--- src/rtl/gol_cursor_ctrl_pkg.sv ---
// Shared types and helpers for the GOL edit-mode cursor controller.
//   zoom_t      : viewport zoom level (32, 16 or 8 cells wide)
//   tog_state_t : cell-toggle request handshake state
//   action_t    : single arbitrated action applied in a cycle
//   zoomStep()  : next zoom level in the 32 -> 16 -> 8 -> 32 cycle
//   zoomCells() : viewport width in cells for a zoom level
package gol_cursor_ctrl_pkg;

  typedef enum logic [1:0] {
    Z32 = 2'd0,
    Z16 = 2'd1,
    Z8  = 2'd2
  } zoom_t;

  localparam logic [7:0] NUMCELLS_Z32 = 8'd32;
  localparam logic [7:0] NUMCELLS_Z16 = 8'd16;
  localparam logic [7:0] NUMCELLS_Z8  = 8'd8;

  typedef enum logic {
    IDLE = 1'b0,
    REQ  = 1'b1
  } tog_state_t;

  typedef enum logic [2:0] {
    ACT_NONE  = 3'd0,
    ACT_RUN   = 3'd1,
    ACT_TOG   = 3'd2,
    ACT_ZOOM  = 3'd3,
    ACT_UP    = 3'd4,
    ACT_DOWN  = 3'd5,
    ACT_LEFT  = 3'd6,
    ACT_RIGHT = 3'd7
  } action_t;

  // Button indices into the conditioned event vector. Direction buttons
  // occupy the low indices so the auto-repeat instances form one range.
  localparam int BTN_UP    = 0;
  localparam int BTN_DOWN  = 1;
  localparam int BTN_LEFT  = 2;
  localparam int BTN_RIGHT = 3;
  localparam int BTN_ZOOM  = 4;
  localparam int BTN_RUN   = 5;
  localparam int BTN_TOG   = 6;
  localparam int NUM_BTN   = 7;

  function automatic zoom_t zoomStep(input zoom_t z);
    case (z)
      Z32:     zoomStep = Z16;
      Z16:     zoomStep = Z8;
      default: zoomStep = Z32;
    endcase
  endfunction

  function automatic logic [7:0] zoomCells(input zoom_t z);
    case (z)
      Z16:     zoomCells = NUMCELLS_Z16;
      Z8:      zoomCells = NUMCELLS_Z8;
      default: zoomCells = NUMCELLS_Z32;
    endcase
  endfunction

endpackage

--- src/rtl/gol_cursor_ctrl_btn_conditioner.sv ---
// Raw push-button conditioner: 2-flop synchroniser, rising-edge detector and
// optional hold-to-repeat.
//   clk   in  system clock
//   rst_b in  synchronous active-low reset
//   raw   in  asynchronous button level, active-high
//   evt   out one-cycle event: on the press edge and, when REPEAT_EN=1, after
//             HOLD_CYC cycles of holding and then every RPT_CYC cycles
module gol_cursor_ctrl_btn_conditioner #(
  parameter int HOLD_CYC  = 5000000,
  parameter int RPT_CYC   = 1250000,
  parameter bit REPEAT_EN = 1'b0
) (
  input  logic clk,
  input  logic rst_b,
  input  logic raw,
  output logic evt
);

  logic syncQ1Reg;
  logic syncQ2Reg;
  logic prevReg;
  logic rise;

  always_ff @(posedge clk) begin
    if (!rst_b) begin
      syncQ1Reg <= 1'b0;
      syncQ2Reg <= 1'b0;
      prevReg   <= 1'b0;
    end else begin
      syncQ1Reg <= raw;
      syncQ2Reg <= syncQ1Reg;
      prevReg   <= syncQ2Reg;
    end
  end

  // Combinational edge so the event lands in the cycle after the second
  // synchroniser stage goes high; state using it updates on the next edge.
  assign rise = syncQ2Reg & ~prevReg;

  generate
    if (REPEAT_EN) begin : gRepeat
      localparam int MAX_CYC = (HOLD_CYC > RPT_CYC) ? HOLD_CYC : RPT_CYC;
      localparam int CW      = $clog2(MAX_CYC + 1);

      logic [CW-1:0] cntReg;
      logic          repeatingReg;
      logic          rptFire;

      // cntReg counts cycles since the last event (1 in the cycle after it).
      // Qualifying with prevReg keeps a stale count from firing on the edge.
      always_comb begin
        rptFire = syncQ2Reg & prevReg &
                  (cntReg == (repeatingReg ? CW'(RPT_CYC) : CW'(HOLD_CYC)));
      end

      always_ff @(posedge clk) begin
        if (!rst_b) begin
          cntReg       <= '0;
          repeatingReg <= 1'b0;
        end else if (!syncQ2Reg) begin
          cntReg       <= '0;
          repeatingReg <= 1'b0;
        end else if (rise) begin
          cntReg       <= CW'(1);
          repeatingReg <= 1'b0;
        end else if (rptFire) begin
          cntReg       <= CW'(1);
          repeatingReg <= 1'b1;
        end else begin
          cntReg       <= cntReg + CW'(1);
        end
      end

      assign evt = rise | rptFire;
    end else begin : gEdgeOnly
      assign evt = rise;
    end
  endgenerate

endmodule

--- src/rtl/gol_cursor_ctrl.sv ---
// Edit-mode front end for the GOL display path. Conditions the raw buttons,
// owns the cursor, the viewport and run_mode, and issues cell-toggle write
// requests to the board memory.
//   clk, rst_b                 clock, synchronous active-low reset
//   btn_up/down/left/right     raw direction buttons (auto-repeat)
//   btn_zoom, btn_run, btn_tog raw buttons (edge only)
//   tog_ack                    board memory accepted the toggle request
//   run_mode                   1 = simulation running, 0 = edit
//   abs_cursR/C                cursor cell, absolute board coordinates
//   winR/C                     viewport top-left cell
//   win_numCells               viewport width in cells (32, 16 or 8)
//   tog_req, tog_addrR/C       toggle request held until tog_ack, with address
// K must be at least 5 so the widest (32-cell) viewport fits on the board.
module gol_cursor_ctrl
  import gol_cursor_ctrl_pkg::*;
#(
  parameter int K        = 6,
  parameter int HOLD_CYC = 5000000,
  parameter int RPT_CYC  = 1250000
) (
  input  logic         clk,
  input  logic         rst_b,
  input  logic         btn_up,
  input  logic         btn_down,
  input  logic         btn_left,
  input  logic         btn_right,
  input  logic         btn_zoom,
  input  logic         btn_run,
  input  logic         btn_tog,
  input  logic         tog_ack,
  output logic         run_mode,
  output logic [K-1:0] abs_cursR,
  output logic [K-1:0] abs_cursC,
  output logic [K-1:0] winR,
  output logic [K-1:0] winC,
  output logic [7:0]   win_numCells,
  output logic         tog_req,
  output logic [K-1:0] tog_addrR,
  output logic [K-1:0] tog_addrC
);

  // ---------------------------------------------------------------- buttons
  logic [NUM_BTN-1:0] rawBtn;
  logic [NUM_BTN-1:0] btnEvt;

  assign rawBtn[BTN_UP]    = btn_up;
  assign rawBtn[BTN_DOWN]  = btn_down;
  assign rawBtn[BTN_LEFT]  = btn_left;
  assign rawBtn[BTN_RIGHT] = btn_right;
  assign rawBtn[BTN_ZOOM]  = btn_zoom;
  assign rawBtn[BTN_RUN]   = btn_run;
  assign rawBtn[BTN_TOG]   = btn_tog;

  genvar gi;
  generate
    for (gi = 0; gi < NUM_BTN; gi++) begin : gBtn
      gol_cursor_ctrl_btn_conditioner #(
        .HOLD_CYC  (HOLD_CYC),
        .RPT_CYC   (RPT_CYC),
        .REPEAT_EN (gi <= BTN_RIGHT)
      ) uCond (
        .clk   (clk),
        .rst_b (rst_b),
        .raw   (rawBtn[gi]),
        .evt   (btnEvt[gi])
      );
    end
  endgenerate

  // ---------------------------------------------------------------- state
  logic         runModeReg;
  logic [K-1:0] cursRReg, cursCReg;
  logic [K-1:0] winRReg, winCReg;
  zoom_t        zoomReg;
  tog_state_t   togStateReg;
  logic         togReqReg;
  logic [K-1:0] togAddrRReg, togAddrCReg;

  logic [K-1:0] cursRNext, cursCNext;
  logic [K-1:0] winRNext, winCNext;
  zoom_t        zoomNext;
  logic [K:0]   nCur;
  logic [K:0]   nNew;
  logic         inReq;
  logic         editOk;
  action_t      act;

  // Keep the viewport around the cursor after a one-cell move.
  function automatic logic [K-1:0] followWin(input logic [K-1:0] curs,
                                             input logic [K-1:0] win,
                                             input logic [K:0]   n);
    logic [K:0] c;
    logic [K:0] w;
    c = {1'b0, curs};
    w = {1'b0, win};
    followWin = win;
    if (c < w) begin
      followWin = curs;
    end else if (c >= w + n) begin
      followWin = K'(c - n + (K+1)'(1));
    end
  endfunction

  // Centre the viewport on the cursor, clamped to the board. The low bound
  // can go negative, hence the signed K+1-bit arithmetic; the upper bound
  // 2^K - n is always non-negative and below 2^K.
  function automatic logic [K-1:0] zoomWin(input logic [K-1:0] curs,
                                           input logic [K:0]   n);
    logic [K:0]        span;
    logic signed [K:0] lo;
    logic signed [K:0] hi;
    span = (K+1)'(1) << K;
    hi   = $signed(span - n);
    lo   = $signed({1'b0, curs}) - $signed(n >> 1);
    if (lo[K]) begin
      zoomWin = '0;
    end else if (lo > hi) begin
      zoomWin = hi[K-1:0];
    end else begin
      zoomWin = lo[K-1:0];
    end
  endfunction

  assign nCur   = (K+1)'(zoomCells(zoomReg));
  assign inReq  = (togStateReg == REQ);
  assign editOk = !runModeReg && !inReq;

  // One action per cycle; events that lose, or are not allowed in the
  // current mode, are simply dropped.
  always_comb begin
    act = ACT_NONE;
    if (btnEvt[BTN_RUN]) begin
      act = ACT_RUN;
    end else if (btnEvt[BTN_TOG] && editOk) begin
      act = ACT_TOG;
    end else if (btnEvt[BTN_ZOOM] && !inReq) begin
      act = ACT_ZOOM;
    end else if (btnEvt[BTN_UP] && editOk) begin
      act = ACT_UP;
    end else if (btnEvt[BTN_DOWN] && editOk) begin
      act = ACT_DOWN;
    end else if (btnEvt[BTN_LEFT] && editOk) begin
      act = ACT_LEFT;
    end else if (btnEvt[BTN_RIGHT] && editOk) begin
      act = ACT_RIGHT;
    end
  end

  always_comb begin
    cursRNext = cursRReg;
    cursCNext = cursCReg;
    winRNext  = winRReg;
    winCNext  = winCReg;
    zoomNext  = zoomReg;
    nNew      = nCur;
    case (act)
      ACT_ZOOM: begin
        zoomNext = zoomStep(zoomReg);
        nNew     = (K+1)'(zoomCells(zoomNext));
        winRNext = zoomWin(cursRReg, nNew);
        winCNext = zoomWin(cursCReg, nNew);
      end
      ACT_UP: begin
        if (cursRReg != '0) cursRNext = cursRReg - K'(1);
        winRNext = followWin(cursRNext, winRReg, nCur);
      end
      ACT_DOWN: begin
        if (cursRReg != {K{1'b1}}) cursRNext = cursRReg + K'(1);
        winRNext = followWin(cursRNext, winRReg, nCur);
      end
      ACT_LEFT: begin
        if (cursCReg != '0) cursCNext = cursCReg - K'(1);
        winCNext = followWin(cursCNext, winCReg, nCur);
      end
      ACT_RIGHT: begin
        if (cursCReg != {K{1'b1}}) cursCNext = cursCReg + K'(1);
        winCNext = followWin(cursCNext, winCReg, nCur);
      end
      default: ;
    endcase
  end

  // Registered state, run-mode toggle and toggle-request FSM.
  always_ff @(posedge clk) begin
    if (!rst_b) begin
      runModeReg  <= 1'b0;
      cursRReg    <= '0;
      cursCReg    <= '0;
      winRReg     <= '0;
      winCReg     <= '0;
      zoomReg     <= Z32;
      togStateReg <= IDLE;
      togReqReg   <= 1'b0;
      togAddrRReg <= '0;
      togAddrCReg <= '0;
    end else begin
      cursRReg <= cursRNext;
      cursCReg <= cursCNext;
      winRReg  <= winRNext;
      winCReg  <= winCNext;
      zoomReg  <= zoomNext;
      if (act == ACT_RUN) runModeReg <= ~runModeReg;
      case (togStateReg)
        IDLE: begin
          if (act == ACT_TOG) begin
            togStateReg <= REQ;
            togReqReg   <= 1'b1;
            togAddrRReg <= cursRReg;
            togAddrCReg <= cursCReg;
          end
        end
        REQ: begin
          if (tog_ack) begin
            togStateReg <= IDLE;
            togReqReg   <= 1'b0;
          end
        end
        default: begin
          togStateReg <= IDLE;
          togReqReg   <= 1'b0;
        end
      endcase
    end
  end

  assign run_mode     = runModeReg;
  assign abs_cursR    = cursRReg;
  assign abs_cursC    = cursCReg;
  assign winR         = winRReg;
  assign winC         = winCReg;
  assign win_numCells = zoomCells(zoomReg);
  assign tog_req      = togReqReg;
  assign tog_addrR    = togAddrRReg;
  assign tog_addrC    = togAddrCReg;

endmodule

--- config.mk ---
export PLATFORM = ihp-sg13g2
export DESIGN_NAME = gol_cursor_ctrl
export DESIGN_NICKNAME = d
export VERILOG_FILES = /design/src/rtl/gol_cursor_ctrl_pkg.sv /design/src/rtl/gol_cursor_ctrl_btn_conditioner.sv /design/src/rtl/gol_cursor_ctrl.sv
export SDC_FILE = /design/constraint.sdc
export NUM_CORES = 1
export LEC_CHECK = 0
export BUFFER_PORTS_ARGS = -buffer_cell sg13g2_buf_2
export CORE_ASPECT_RATIO = 0.9
export CORE_MARGIN = 25
export CORE_UTILIZATION = 60
export DETAILED_ROUTE_END_ITERATION = 10
export HOLD_SLACK_MARGIN = 0.02
export MAX_ROUTING_LAYER = Metal4
export PLACE_DENSITY = 0.84
export SLEW_MARGIN = 20
export SYNTH_ARGS = -nofsm -noshare
export SYNTH_HDL_FRONTEND = slang
export SYNTH_SLANG_ARGS = --single-unit
--- constraint.sdc ---
create_clock -name clk -period 3.3 [get_ports clk]
set_input_delay 0.99 -clock clk [delete_from_list [all_inputs] [get_ports clk]]
set_output_delay 0.99 -clock clk [all_outputs]
set_load 0.05 [all_outputs]
--- ihp-sg13g2_excerpts/config.mk ---
# Excerpt of ihp-sg13g2/config.mk
# A value set with ?= is a default, which the design's own settings replace.
export DONT_USE_CELLS += \
sg13g2_lgcp_1 \
sg13g2_sighold \
sg13g2_slgcp_1 \
sg13g2_dfrbp_2
export IO_PLACER_V ?= Metal2
export IO_PLACER_H ?= Metal3
export CORE_MARGIN ?= 17.5
export PLACE_DENSITY ?= 0.65
export MIN_ROUTING_LAYER    ?= Metal2
export MAX_ROUTING_LAYER    ?= Metal5
--- ihp-sg13g2_excerpts/tech.lef ---
# Excerpt of ihp-sg13g2/lef/sg13g2_tech.lef
LAYER Metal2
  TYPE ROUTING ;
  DIRECTION VERTICAL ;
  PITCH 0.48 ;
  WIDTH 0.20 ;
END Metal2
LAYER Metal3
  TYPE ROUTING ;
  DIRECTION HORIZONTAL ;
  PITCH 0.42 ;
  WIDTH 0.20 ;
END Metal3
LAYER Metal4
  TYPE ROUTING ;
  DIRECTION VERTICAL ;
  PITCH 0.48 ;
  WIDTH 0.20 ;
END Metal4
LAYER Metal5
  TYPE ROUTING ;
  DIRECTION HORIZONTAL ;
  PITCH 0.42 ;
  WIDTH 0.20 ;
END Metal5
# Excerpt of ihp-sg13g2/lef/sg13g2_stdcell.lef
SITE CoreSite
  CLASS CORE ;
  SIZE 0.48 BY 3.78 ;
END CoreSite
--- ihp-sg13g2_excerpts/setRC.tcl ---
# Excerpt of ihp-sg13g2/setRC.tcl
# kohm/um and pF/um, for estimates until the routed wires are extracted.
set_layer_rc -layer Metal2 -resistance 2.53519E-03 -capacitance 1.69121E-04
set_layer_rc -layer Metal3 -resistance 1.54329E-03 -capacitance 1.82832E-04
set_layer_rc -layer Metal4 -resistance 6.31424E-04 -capacitance 1.66454E-04
set_layer_rc -layer Metal5 -resistance 6.84051E-04 -capacitance 8.57431E-05
set_wire_rc -signal -resistance 2.07259E-03 -capacitance 1.73072E-04
set_wire_rc -clock -resistance 2.48603E-03 -capacitance 1.44812E-04
--- ihp-sg13g2_excerpts/cells.lib ---
/* Parts of the Liberty data used for synthesis and timing (excerpt, values as in the source). It
   holds, for a selection of cell families, the type with the most instances after synthesis (run
   1). It also covers part of the worst setup path after synthesis (run 1). Delay tables are given
   for some arcs of that path. Everything else is left out. */
/* ihp-sg13g2/lib/sg13g2_stdcell_typ_1p20V_25C.lib */
library (sg13g2_stdcell_typ_1p20V_25C) {
  delay_model : table_lookup;
  capacitive_load_unit (1,pf);
  leakage_power_unit : "1pW";
  time_unit : "1ns";
  voltage_unit : "1V";
  nom_temperature : 25;
  nom_voltage : 1.2;
  operating_conditions (sg13g2_stdcell_typ_1p20V_25C) {
    process : 1;
    temperature : 25;
    voltage : 1.2;
  }
  lu_table_template (TIMING_DELAY_7x7ds1) {
    variable_1 : input_net_transition;
    variable_2 : total_output_net_capacitance;
  }
  cell (sg13g2_a21oi_1) {
    area : 9.072;
    cell_leakage_power : 114.477;
    pin (Y) {
      direction : "output";
      function : "!((A1*A2)+B1)";
      max_capacitance : 0.3;
    }
    pin (A1) {
      direction : "input";
      capacitance : 0.00301392;
    }
    pin (A2) {
      direction : "input";
      capacitance : 0.00304949;
    }
    pin (B1) {
      direction : "input";
      capacitance : 0.00287829;
    }
  }
  cell (sg13g2_and2_1) {
    area : 9.072;
    cell_leakage_power : 137.61;
    pin (X) {
      direction : "output";
      function : "(A*B)";
      max_capacitance : 0.3;
    }
    pin (A) {
      direction : "input";
      capacitance : 0.00254256;
    }
    pin (B) {
      direction : "input";
      capacitance : 0.00253612;
    }
  }
  cell (sg13g2_buf_2) {
    area : 9.072;
    pin (X) {
      direction : "output";
      function : "A";
      max_capacitance : 0.6;
      timing () {
        related_pin : "A";
        timing_sense : positive_unate;
        timing_type : combinational;
        cell_fall (TIMING_DELAY_7x7ds1) {
          index_1 ("0.0186, 0.0966, 0.174, 0.3294, 0.6408, 1.263, 2.5074");
          index_2 ("0.001, 0.0468, 0.078, 0.1296, 0.216, 0.36, 0.6");
          values ( \
            "0.0610477, 0.122568, 0.157706, 0.215185, 0.311077, 0.470558, 0.736255", \
            "0.0973287, 0.160149, 0.195372, 0.252816, 0.348678, 0.508213, 0.773823", \
            "0.121182, 0.185907, 0.221283, 0.278717, 0.374545, 0.533945, 0.799671", \
            "0.154834, 0.224317, 0.259635, 0.317004, 0.4127, 0.572011, 0.837483", \
            "0.200369, 0.278554, 0.314848, 0.371552, 0.466412, 0.625818, 0.890958", \
            "0.25536, 0.348347, 0.386094, 0.442896, 0.537948, 0.696205, 0.961124", \
            "0.323575, 0.436744, 0.478766, 0.539276, 0.635419, 0.794093, 1.05872" \
          );
        }
      }
    }
    pin (A) {
      direction : "input";
      capacitance : 0.00261926;
    }
  }
  cell (sg13g2_dfrbpq_1) {
    area : 48.9888;
    cell_leakage_power : 510.516;
    pin (Q) {
      direction : "output";
      function : "IQ";
      max_capacitance : 0.3;
    }
    pin (CLK) {
      direction : "input";
      capacitance : 0.00276968;
    }
    pin (D) {
      direction : "input";
      capacitance : 0.00141962;
    }
    pin (RESET_B) {
      direction : "input";
      capacitance : 0.00508666;
    }
    ff (IQ,IQN) {
      clear : "RESET_B'";
      clocked_on : "CLK";
      next_state : "D";
    }
  }
  cell (sg13g2_nand2_1) {
    area : 7.2576;
    cell_leakage_power : 81.2456;
    pin (Y) {
      direction : "output";
      function : "!(A*B)";
      max_capacitance : 0.3;
    }
    pin (A) {
      direction : "input";
      capacitance : 0.00288593;
    }
    pin (B) {
      direction : "input";
      capacitance : 0.00297812;
    }
  }
  cell (sg13g2_nand2b_1) {
    area : 9.072;
    pin (Y) {
      direction : "output";
      function : "!(!A_N*B)";
      max_capacitance : 0.3;
      timing () {
        related_pin : "A_N";
        timing_sense : positive_unate;
        timing_type : combinational;
        cell_fall (TIMING_DELAY_7x7ds1) {
          index_1 ("0.0186, 0.0966, 0.174, 0.3294, 0.6408, 1.263, 2.5074");
          index_2 ("0.001, 0.0234, 0.039, 0.0648, 0.108, 0.18, 0.3");
          values ( \
            "0.0626503, 0.158686, 0.222765, 0.32854, 0.505194, 0.799829, 1.29049", \
            "0.0948581, 0.191487, 0.25572, 0.361616, 0.538731, 0.83314, 1.32399", \
            "0.11484, 0.211766, 0.276001, 0.381948, 0.558875, 0.853438, 1.34449", \
            "0.142651, 0.240671, 0.305152, 0.411212, 0.588038, 0.882696, 1.37386", \
            "0.179495, 0.280579, 0.34457, 0.450354, 0.627321, 0.922105, 1.41301", \
            "0.224471, 0.333789, 0.397423, 0.502937, 0.67897, 0.973889, 1.46451", \
            "0.27708, 0.403655, 0.467955, 0.573956, 0.750569, 1.04411, 1.53455" \
          );
        }
      }
    }
    pin (A_N) {
      direction : "input";
      capacitance : 0.00224218;
    }
    pin (B) {
      direction : "input";
      capacitance : 0.00302537;
    }
  }
  cell (sg13g2_nor2_1) {
    area : 7.2576;
    cell_leakage_power : 82.9235;
    pin (Y) {
      direction : "output";
      function : "!(A+B)";
      max_capacitance : 0.3;
    }
    pin (A) {
      direction : "input";
      capacitance : 0.00304068;
    }
    pin (B) {
      direction : "input";
      capacitance : 0.00291906;
    }
  }
}
=== The excerpt's cells in the synthesized netlist (run 1) ===
{| class="wikitable"
|+ Cells by type
! library cell !! count !! total area (um^2)
|-
| dfrbpq_1 || 158 || 7740.2
|-
| nor2_1 || 128 || 929.0
|-
| nand2_1 || 120 || 870.9
|-
| a21oi_1 || 94 || 852.8
|-
| and2_1 || 78 || 707.6
|-
| nand2b_1 || 37 || 335.7
|-
| buf_2 || 31 || 281.2
|-
| types not in the excerpt (36) || 654 || 7363.7
|-
| total || 1300 || 19081.1
|}

=== Worst setup path after synthesis (run 1), arc by arc ===
No wires, ideal clock.

* Path type: register -> register
* Clock arrival at the launching flip-flop: 0.0000 ns

{| class="wikitable"
|+ Arcs
! library cell !! pins !! edges !! slew at the input (ns) !! output load (pF) !! cell delay (ns)
|-
| dfrbpq_1 || CLK -> Q || rise -> rise || 0.0000 || 0.0673 || 0.3347
|-
| buf_16 || A -> X || rise -> rise || 0.2792 || 0.0390 || 0.1502
|-
| and4_1 || B -> X || rise -> rise || 0.0358 || 0.0027 || 0.1403
|-
| buf_2 || A -> X || rise -> rise || 0.0376 || 0.0334 || 0.1151
|-
| mux2_1 || S -> X || rise -> fall || 0.0784 || 0.0026 || 0.1689
|-
| buf_2 || A -> X || fall -> fall || 0.0351 || 0.0228 || 0.0982
|-
| and3_1 || C -> X || fall -> fall || 0.0477 || 0.0031 || 0.0890
|-
| o21ai_1 || B1 -> Y || fall -> rise || 0.0243 || 0.0029 || 0.0347
|-
| nand3_1 || A -> Y || rise -> fall || 0.0823 || 0.0054 || 0.0934
|-
| nor3_2 || C -> Y || fall -> rise || 0.0786 || 0.0158 || 0.1328
|-
| and2_2 || B -> X || rise -> rise || 0.1404 || 0.0092 || 0.1481
|-
| a221oi_1 || A1 -> Y || rise -> fall || 0.0402 || 0.0132 || 0.1167
|-
| buf_8 || A -> X || fall -> fall || 0.1227 || 0.0300 || 0.1190
|-
| nand2b_1 || A_N -> Y || fall -> fall || 0.0305 || 0.0030 || 0.0762
|-
| a21oi_1 || A2 -> Y || fall -> rise || 0.0359 || 0.0014 || 0.0636
|}

* Arrival: 1.8808 ns
* Required time: 3.1739 ns
* Path slack: 1.2931 ns

==> qor.yml, run 1 <==
p_int_w: 0.00422
grt_pass1_wl_um: 59300
yosysTopAreaCell: "dfrbpq_1"
peakVddDrop_v: 0.00470
place_area_um2: 20000
hp-class: "reg -> reg"
crit_required_ns: 3.56
cts_resized: 0
r2r_cells: 13
cpPeakStageDelay_ns: 0.33
finalInstanceArea_um2: 21500
max_freq_ghz: 0.394
rsz0062_at_grt: "false"
hold_viol: 0
drc: 0
synth-simple-area-share_pct: 28.9
drtIter0Drc: 751
wl_metal4_um: 1990
critPathKind: "reg -> reg"
layout-drive-gt1-share_pct: 8.30
area_delta_synth_final_pct: 12.8
ctsHoldBuffers: 0
io_buffers: 50
power_per_cell_area_nw_per_um2: 240
synth_comb_area_leader: "simple AND/OR/NAND/NOR gates"
syn_avg_cell_area_um2: 14.7
wl_metal3_um: 15800
slowest_stage: "a221oi_1"
vias: 9439
tap_cells: 0
ys_types: 43
r2r_slack_ns: 0.76
mostFrequentLayoutCells: "dfrbpq_1, tiehi, nor2_1, nand2_1, a21oi_1"
synth_top_area_share_pct: 40.6
worst_pin_slew_ns: 0.368
die_h_um: 219
synthXorXnorAreaFrac_pct: 8.29
vias_per_cell: 6.22
ant_nets: 0
synth_area_um2: 19100
first_pass_iters: 5
cts_root_buf: "buf_8"
wl_per_cell_um: 24.6
gp_congestion: 0.608
hold_start: "gBtn[6].uCond.syncQ1Reg$_SDFF_PN0_"
synthMuxAreaShare_pct: 1.71
yosysWarnings: 1
clkTransAtPathRegs_ns: 0.03
whs_endpoint: "gBtn[6].uCond.syncQ2Reg$_SDFF_PN0_"
outcome: "finished, violations left"
violations: "max-fanout violations"
yosysSeqAreaShare_pct: 40.6
initial_core_util_pct: 61.3
grt_max_degree: 17
htree_levels: 5
period_needed_ns: 2.54
setup_violations: 0
leakage_nw: 717
yosys-top-cells-area: "dfrbpq_1, xnor2_1, nor2_1, nand2_1, a21oi_1"
min_period_over_period_pct: 77.0
cap_violations: 0
p_seq_share_pct: 51.5
power.share.switching_pct: 18.3
arrival_ns: 2.80
synth_compound_area_share_pct: 12.3
row_count: 44
skew_ns: 0.00756
critPathMaxFanout: 8
grtUsageTotal_pct: 12.9
combPwrFrac_pct: 8.2
clock_path_buffers: 3
r2r_start: "abs_cursC[2]$_SDFFE_PN0P_"
pwr-share-clk_pct: 40.4
reg2reg_to: "winC[3]$_SDFFE_PN0P_"
nets: 1528
maxSlewHeadroom_pct: 85.3
maxUsedRoutingLayer: "Metal4"
crit_chain: "buf_1, buf_1, nand4_1, nand4_1, a22oi_1, o21ai_1, a21o_1, a22oi_1, and2_1, a221oi_1, buf_1, nand4_1, nor2b_1"
postCtsSetupBuffers: 0
drv_fanout: 1
wirelength_um: 37300
antenna_found_initial: 0
hold_depth: 1
grt-ovfl-total: 0
diodes: 0
cts_tree: "built"
grt_pass1_vias: 9175
core_um2: 31100
die_width_um: 238
netlist_instances: 1300
wl_metal2_um: 19500
hpwl_um: 27900
end_kind: "flip-flop"
switching_power_w: 0.000948
cp-start-kind: "flip-flop"
insertion_delay_ns: 0.37
synth-seq-cells: 158
dieArea_um2: 52200
cts_made_buffers: 49
finalSetupTns_ns: 0
slew_viol_final: 0
io_pins: 56
cts.sinks: 158
-- layer usage --
metal	up-vias	GRT usage, %
Metal5	-	-
Metal4	0	0.408
Metal3	366	14.1
Metal2	4276	24.0
Metal1	4797	-
-- power by group through the flow --
stage          clock (W)  sequential [W]  combinational [W]
2_1_floorplan          0         0.00269           0.000314
3_3_place_gp           0         0.00268           0.000400
3_5_place_dp           0         0.00268           0.000408
4_1_cts          0.00211         0.00266           0.000411
5_1_grt          0.00220         0.00266           0.000459
6_report         0.00209         0.00266           0.000423
-- synth_stat cells, drive strengths merged --
library cell and count:
dfrbpq 158, o21ai 69, nand2 120, nor2 132
a21o 16, a21oi 95, a22oi 24, or3 9
nor2b 30, mux2 18, and3 14, and4 16
inv 53, xnor2 76, nor4 22, or2 18
tiehi 1, tielo 1, xor2 33, or4 5
nand3b 5, buf 119, nand2b 38, nor3 46
and2 79, nand4 29, a221oi 27, nand3 47
-- worst max path at each step --
| stage | startpoint | endpoint | slack, ns | cells past startpoint |
|---|---|---|---|---|
| 2_1_floorplan | abs_cursC[2]$_SDFFE_PN0P_ | winC[2]$_SDFFE_PN0P_ | 1.29 | 14 |
| 3_3_place_gp | abs_cursR[1]$_SDFFE_PN0P_ | winR[2]$_SDFFE_PN0P_ | 0.96 | 12 |
| 3_5_place_dp | abs_cursC[0]$_SDFFE_PN0P_ | winC[3]$_SDFFE_PN0P_ | 0.87 | 13 |
| 4_1_cts | abs_cursC[2]$_SDFFE_PN0P_ | winC[3]$_SDFFE_PN0P_ | 0.85 | 13 |
| 5_1_grt | abs_cursC[0]$_SDFFE_PN0P_ | winC[3]$_SDFFE_PN0P_ | 0.60 | 13 |
| 6_report | abs_cursC[2]$_SDFFE_PN0P_ | winC[3]$_SDFFE_PN0P_ | 0.76 | 13 |
-- cell type report --
| class | count | area, µm² |
|---|---|---|
| multi-input cells | 968 | 9770 |
| clock inverters | 2 | 10.9 |
| tie cells | 163 | 1180 |
| flip-flops and latches | 158 | 7740 |
| inverters | 53 | 319 |
| repair buffers | 125 | 998 |
| clock buffers | 49 | 1500 |
| fillers | 1468 | 9610 |
-- critical path: cells and delay by family, from the launching register on --
family,cells,cell delay (ns)
AOI/OAI and AO/OA,5,0.92
buffers and inverters,3,0.63
DFF,1,0.28
and+or+nand+nor,5,0.61
-- cell families after synthesis --
logic type,Yosys count
simple gates,610
xor+xnor,109
buf+inv,172
other cells,2
flops,158
mux,18
compound gates,231
-- flip-flops by register name, indices dropped and copies added, names as in the netlist, 7 cells and up --
name and cells:
gBtn.uCond.gRepeat.cntReg 92, gBtn.uCond.prevReg 7, gBtn.uCond.syncQ1Reg 7, gBtn.uCond.syncQ2Reg 7
-- stage by stage --
| step | instances | setup WS (ns) | power, W | hold WS, ns | util, % |
|---|---|---|---|---|---|
| after global routing | 1518 | 0.595 | 0.00532 | 0.261 | 69.1 |
| after floorplan | 1461 | 1.29 | 0.00301 | 0.249 | - |
| after CTS | 1518 | 0.845 | 0.00518 | 0.257 | 69.1 |
| final | 1518 | 0.759 | 0.00517 | 0.261 | 69.1 |
| after global placement | 1467 | 0.963 | 0.00308 | 0.252 | 64.3 |
| after detailed placement | 1467 | 0.870 | 0.00309 | 0.253 | 64.3 |
Note: power is estimated with default switching activity, not from simulation.
==> inputs of run 2 (changes only) <==
==> constraint.sdc (replaced) <==
create_clock -name clk -period 2.4 [get_ports clk]
set_input_delay 0.72 -clock clk [delete_from_list [all_inputs] [get_ports clk]]
set_output_delay 0.72 -clock clk [all_outputs]
set_load 0.05 [all_outputs]
==> qor.yml, run 2 (synthesis gave the netlist of run 1 again) <==
wl_metal4_um: 1870  # -6.2%
timing.critical_path.mode_cell: "a221oi_1"
cpPeakStageDelay_ns: 0.28  # -0.05 ns
clkTransAtPathRegs_ns: 0.03  # about the same
r2r_cells: 12  # -1
largest_register_ffs: 92  # unchanged
skew_ns: 0.0127  # +0.00511 ns
cts.sinks: 158  # unchanged
wirelength_um: 36700  # -1.4%
cp-start-kind: "flip-flop"
cts_resized: 0  # unchanged
io_pins: 56  # unchanged
vias: 9567  # +1.4%
insertion_delay_ns: 0.38  # about the same
tap_cells: 0  # unchanged
core_um2: 31100  # unchanged
reg2reg_to: "winR[0]$_SDFFE_PN0P_"
postCtsSetupBuffers: 0  # unchanged
clock_path_buffers: 3  # unchanged
critPathKind: "reg -> reg"
nets: 1543  # +0.98%
hp-class: "reg -> reg"
grt-ovfl-total: 0  # unchanged
leakage_nw: 708  # -1.3%
slowest_stage: "nor3_2"
drtIter0Drc: 891  # +19%
drv_fanout: 1  # unchanged
first_pass_iters: 5  # unchanged
max_freq_ghz: 0.453  # +15%
cap_violations: 0  # unchanged
drc: 0  # unchanged
grtUsageTotal_pct: 12.8  # -0.14 points
worst_pin_slew_ns: 0.356  # -0.0129 ns
antenna_found_initial: 0  # unchanged
hold_viol: 0  # unchanged
mostFrequentLayoutCells: "dfrbpq_1, tiehi, nor2_1, nand2_1, a21oi_1"
critPathMaxFanout: 8  # unchanged
area_delta_synth_final_pct: 13.5
die_h_um: 219  # unchanged
dieArea_um2: 52200  # unchanged
wl_metal2_um: 19100  # -1.9%
grt_pass1_vias: 9322  # +1.6%
cts_root_buf: "buf_8"
initial_core_util_pct: 61.3  # unchanged
row_count: 44  # unchanged
regMostFlops: "gBtn.uCond.gRepeat.cntReg"
arrival_ns: 2.46  # -0.34 ns
end_kind: "flip-flop"
htree_levels: 5  # unchanged
wl_per_cell_um: 24.0  # -2.4%
outcome: "finished, violations left"
maxSlewHeadroom_pct: 85.8  # +0.52 points
ant_nets: 0  # unchanged
ctsHoldBuffers: 0  # unchanged
gp_congestion: 0.649  # +6.7%
place_inst: 1479  # +0.82%
fillers: 1483  # +1.0%
wl_metal3_um: 15800  # -0.15%
violations: "max-fanout violations"
crit_required_ns: 2.65  # -0.91 ns
layout-drive-gt1-share_pct: 8.68  # +0.38 points
die_width_um: 238  # unchanged
r2r_slack_ns: 0.19  # -0.57 ns
io_buffers: 50  # unchanged
period_needed_ns: 2.21  # -0.334 ns
finalSetupTns_ns: 0  # unchanged
grt_max_degree: 17  # unchanged
slew_viol_final: 0  # unchanged
setup_violations: 0  # unchanged
cts_made_buffers: 49  # unchanged
power_per_cell_area_nw_per_um2: 329  # +37%
peakVddDrop_v: 0.00541  # +15%
grt_pass1_wl_um: 58900  # -0.74%
cts_tree: "built"
vias_per_cell: 6.24  # +0.36%
crit_chain: "buf_2, buf_1, nor3_2, nor2_1, a221oi_1, a221oi_1, nor3_2, buf_1, nor3_1, a21o_1, a221oi_1, a21oi_1"
min_period_over_period_pct: 92.0  # +15 points
hold_start: "gBtn[6].uCond.syncQ1Reg$_SDFF_PN0_"
crit_end: "winR[0]$_SDFFE_PN0P_"
diodes: 0  # unchanged
rsz0062_at_grt: "false"
crit_start: "abs_cursR[3]$_SDFFE_PN0P_"
final_cells: 1533  # +0.99%
hpwl_um: 27900  # about the same
r2r_start: "abs_cursR[3]$_SDFFE_PN0P_"
-- run 2: layer usage --
layer	vias to the layer above	GRT usage, %	share of wire [%]
Metal5	-	-	0
Metal4	0	0.225	5.1
Metal3	394	14.2	43
Metal2	4353	23.7	52
Metal1	4820	-	-
-- run 2: per-stage QoR --
stage | power [W] | utilization (%) | worst slack (ns) | hold slack [ns] | instance area [µm²]
floorplan | 0.00414 | - | 0.393 | 0.249 | 20300
global placement | 0.00424 | 64.6 | 0.206 | 0.252 | 20100
detailed placement | 0.00425 | 64.6 | 0.154 | 0.254 | 20100
CTS | 0.00713 | 69.5 | 0.157 | 0.255 | 21600
global route | 0.00733 | 69.6 | 0.0209 | 0.265 | 21700
finish | 0.00713 | 69.6 | 0.192 | 0.259 | 21700
-- run 2: critical path, delay by kind of cell (launching register included) --
family,cells,cell delay [ns]
and+or+nand+nor,4,0.60
AOI/OAI and AO/OA,5,0.81
DFF,1,0.24
buffers and inverters,3,0.42
-- run 2: how the worst min path moves through the flow --
stage | endpoint | slack (ns) | depth (start not counted)
after floorplan | gBtn[0].uCond.syncQ2Reg$_SDFF_PN0_ | 0.25 | 1
after global placement | gBtn[0].uCond.syncQ2Reg$_SDFF_PN0_ | 0.25 | 1
after detailed placement | gBtn[6].uCond.syncQ2Reg$_SDFF_PN0_ | 0.25 | 1
after CTS | gBtn[6].uCond.syncQ2Reg$_SDFF_PN0_ | 0.25 | 1
after global routing | gBtn[6].uCond.syncQ2Reg$_SDFF_PN0_ | 0.27 | 1
final | gBtn[6].uCond.syncQ2Reg$_SDFF_PN0_ | 0.26 | 1
-- run 2: final cells by class --
type                       count  area [µm²]  share of cell area, %
timing repair buffer         140        1120                   5.19
clock inverter                 2        10.9                 0.0503
multi-input combinational    968        9770                   45.1
tie                          163        1180                   5.46
clock buffer                  49        1500                   6.95
sequential                   158        7740                   35.7
inverter                      53         319                   1.47
-- run 2: power breakdown --
part / switching [W] / total (W) / internal [W]
registers: 0.0000346 / 0.00365 / 0.00362
logic: 0.000383 / 0.000594 / 0.000212
clock network: 0.000901 / 0.00288 / 0.00198
total: 0.00132 / 0.00713 / 0.00581
==> inputs of run 3 (changes only) <==
--- a/config.mk
+++ b/config.mk
@@ -5,6 +5,7 @@
 export SDC_FILE = /design/constraint.sdc
 export NUM_CORES = 1
 export LEC_CHECK = 0
+export ABC_AREA = 1
 export BUFFER_PORTS_ARGS = -buffer_cell sg13g2_buf_2
 export CORE_ASPECT_RATIO = 0.9
 export CORE_MARGIN = 25
@@ -12,7 +13,7 @@
 export DETAILED_ROUTE_END_ITERATION = 10
 export HOLD_SLACK_MARGIN = 0.02
 export MAX_ROUTING_LAYER = Metal4
-export PLACE_DENSITY = 0.84
+export PLACE_DENSITY = 0.85
 export SLEW_MARGIN = 20
 export SYNTH_ARGS = -nofsm -noshare
 export SYNTH_HDL_FRONTEND = slang
==> qor.yml, run 3 <==
outcome: "finished, violations left"
clock_path_buffers: 3  # unchanged
cp-start-kind: "flip-flop"
arrival_ns: 2.47  # about the same
grt-ovfl-total: 0  # unchanged
max_freq_ghz: 0.452  # -0.14%
skew_ns: 0.00980  # -0.00287 ns
critPathMaxFanout: 7  # -1
peakVddDrop_v: 0.00585  # +8.1%
netlist_instances: 1368  # +5.2%
crit_cells: 18  # +6
hpwl_um: 25200  # -9.7%
critPathKind: "reg -> reg"
synth_top_area_share_pct: 44.0  # +3.4 points
dieArea_um2: 49000  # -6.1%
slowest_stage: "dfrbpq_1"
cts_root_buf: "buf_8"
grtUsageTotal_pct: 12.2  # -0.61 points
clkTransAtPathRegs_ns: 0.03  # about the same
cpPeakStageDelay_ns: 0.28  # about the same
die_h_um: 213  # -3.0%
core_um2: 28600  # -8.2%
setup_violations: 0  # unchanged
insertion_delay_ns: 0.37  # about the same
tap_cells: 0  # unchanged
yosysWarnings: 1  # unchanged
violations: "max-fanout violations"
vias_per_cell: 5.51  # -12%
r2r_start: "abs_cursC[1]$_SDFFE_PN0P_"
crit_required_ns: 2.66  # about the same
wl_per_cell_um: 19.9  # -17%
synth-main-ff-cell: "dfrbpq_1"
yosys-top-cells-area: "dfrbpq_1, nand2_1, nor2_1, nor3_1, inv_1"
mostFrequentLayoutCells: "nand2_1, nor2_1, inv_1, tiehi, dfrbpq_1"
syn_avg_cell_area_um2: 12.9  # -12%
drc: 0  # unchanged
power_per_cell_area_nw_per_um2: 350  # +6.3%
vias: 9015  # -5.8%
io_pins: 56  # unchanged
diodes: 0  # unchanged
cap_violations: 0  # unchanged
grt_pass1_vias: 8769  # -5.9%
final_cells: 1635  # +6.7%
ant_nets: 0  # unchanged
cts.sinks: 158  # unchanged
cts_made_buffers: 49  # unchanged
slew_viol_final: 0  # unchanged
drv_fanout: 1  # unchanged
setup_ws_ns: 0.189  # -0.00304 ns
gp_congestion: 0.686  # +5.7%
synth_commonest_cells: "nand2_1, nor2_1, inv_1"
initial_core_util_pct: 61.6  # +0.33 points
crit_buf_inv: 1  # -2
regMostFlops: "gBtn.uCond.gRepeat.cntReg"
first_pass_iters: 5  # unchanged
period_needed_ns: 2.21  # +0.00305 ns
yosysMostFrequentCell: "nand2_1"
wirelength_um: 32600  # -11%
ctsHoldBuffers: 0  # unchanged
worst_pin_slew_ns: 0.346  # -0.00932 ns
grt_max_degree: 17  # unchanged
drtIter0Drc: 540  # -39%
crit_family: "simple AND/OR/NAND/NOR gates"
wl_metal3_um: 14100  # -11%
crit_start: "abs_cursC[1]$_SDFFE_PN0P_"
ys_types: 31  # -28%
largest_register_ffs: 92  # unchanged
area_delta_synth_final_pct: 18.1
r2r_slack_ns: 0.19  # about the same
crit_end: "winC[1]$_SDFFE_PN0P_"
final_common_cell: "nand2_1"
r2r_cells: 18  # +6
reg2reg_to: "winC[1]$_SDFFE_PN0P_"
power_w: 0.00728  # +2.1%
place_inst: 1581  # +6.9%
hp-class: "reg -> reg"
die_width_um: 231  # -3.1%
grt_pass1_wl_um: 52800  # -10%
wl_metal2_um: 16900  # -11%
hold_viol: 0  # unchanged
yosysSeqAreaShare_pct: 44.0  # +3.4 points
row_count: 42  # -4.5%
synth_area_um2: 17600  # -7.7%
min_period_over_period_pct: 92.1  # +0.13 points
cts_tree: "built"
leakage_nw: 594  # -16%
pre_cts_slack_ns: 0.128  # -0.0266 ns
crit_chain: "nand3_1, nor2_1, nand2b_1, nand2_1, nor2_1, nor2_1, nand2_1, a21oi_1, nor2_1, nand2_1, a21oi_2, nor2_1, nand2_1, nand3_1, buf_1, nand2_1, nand2_1, nor2_1"
yosysTopAreaCell: "dfrbpq_1"
io_buffers: 50  # unchanged
maxSlewHeadroom_pct: 86.2  # +0.37 points
wl_metal4_um: 1620  # -13%
layout-drive-gt1-share_pct: 10.0  # +1.4 points
hold_ws_ns: 0.258  # -0.000977 ns
end_kind: "flip-flop"
nets: 1645  # +6.6%
htree_levels: 5  # unchanged
antenna_found_initial: 0  # unchanged
synth-seq-cells: 158  # unchanged
run 3: changes by cell type after synthesis, sizes merged, moves of 29 or more:
cell,previous run,this run
and2,79,0
xor2,33,4
xnor2,76,47
o21ai,69,37
nor3,46,115
buf,119,45
nand2,120,317
inv,53,177
nor2,132,232
run 3: report_power, final:
group          total (W)  switching, W  internal [W]
logic           0.000745      0.000515      0.000230
registers        0.00369     0.0000368       0.00365
clock network    0.00285      0.000870       0.00198
run 3: final cells by class:
type | instances | area, µm²
Inverter | 177 | 965
Clock buffer | 49 | 1500
Tie cell | 163 | 1180
Timing Repair Buffer | 100 | 829
Fill cell | 1356 | 7780
Clock inverter | 2 | 10.9
Multi-Input combinational cell | 986 | 8560
Sequential cell | 158 | 7740
run 3: tightest hold or removal path, stage by stage, from the launching register on:
cell and delay [ns]:
dfrbpq_1 0.16, nand2_1 0.04, inv_1 0.03
run 3: repair_timing:
action	in CTS	in global routing
setup buffers	0	3
endpoints found under the setup margin	0	10
resized for setup	0	9
run 3: worst min path at each step:
| stage | startpoint | endpoint | cells past startpoint |
|---|---|---|---|
| floorplan | gBtn[0].uCond.syncQ1Reg$_SDFF_PN0_ | gBtn[0].uCond.syncQ2Reg$_SDFF_PN0_ | 2 |
| global placement | gBtn[0].uCond.syncQ1Reg$_SDFF_PN0_ | gBtn[0].uCond.syncQ2Reg$_SDFF_PN0_ | 2 |
| detailed placement | gBtn[2].uCond.syncQ1Reg$_SDFF_PN0_ | gBtn[2].uCond.syncQ2Reg$_SDFF_PN0_ | 2 |
| CTS | gBtn[1].uCond.syncQ1Reg$_SDFF_PN0_ | gBtn[1].uCond.syncQ2Reg$_SDFF_PN0_ | 2 |
| global route | gBtn[3].uCond.syncQ1Reg$_SDFF_PN0_ | gBtn[3].uCond.syncQ2Reg$_SDFF_PN0_ | 2 |
| finish | gBtn[1].uCond.syncQ1Reg$_SDFF_PN0_ | gBtn[1].uCond.syncQ2Reg$_SDFF_PN0_ | 2 |
run 3: stage by stage:
stage          util (%)  setup TNS [ns]  area, µm²
2_1_floorplan         -               0      18800
3_5_place_dp       67.2               0      19200
3_3_place_gp       67.2               0      19200
4_1_cts            72.5               0      20700
6_report           72.8               0      20800
5_1_grt            72.8         -0.0225      20800
run 3: cell families after synthesis:
kind of cell | after synthesis | share of synthesized area, %
AO/OA/AOI/OAI | 132 | 7.05
XOR/XNOR | 51 | 4.20
buffers and inverters | 222 | 7.53
flip-flops | 158 | 44.0
other | 2 | 0.0824
AND/OR/NAND/NOR | 803 | 37.2
run 3: layer usage:
| layer | up-vias | track usage [%] | share of wire (%) |
|---|---|---|---|
| Metal1 | 4796 | - | - |
| Metal3 | 308 | 13.8 | 43 |
| Metal2 | 3911 | 22.0 | 52 |
| Metal5 | - | - | 0 |
| Metal4 | 0 | 0.276 | 5.0 |
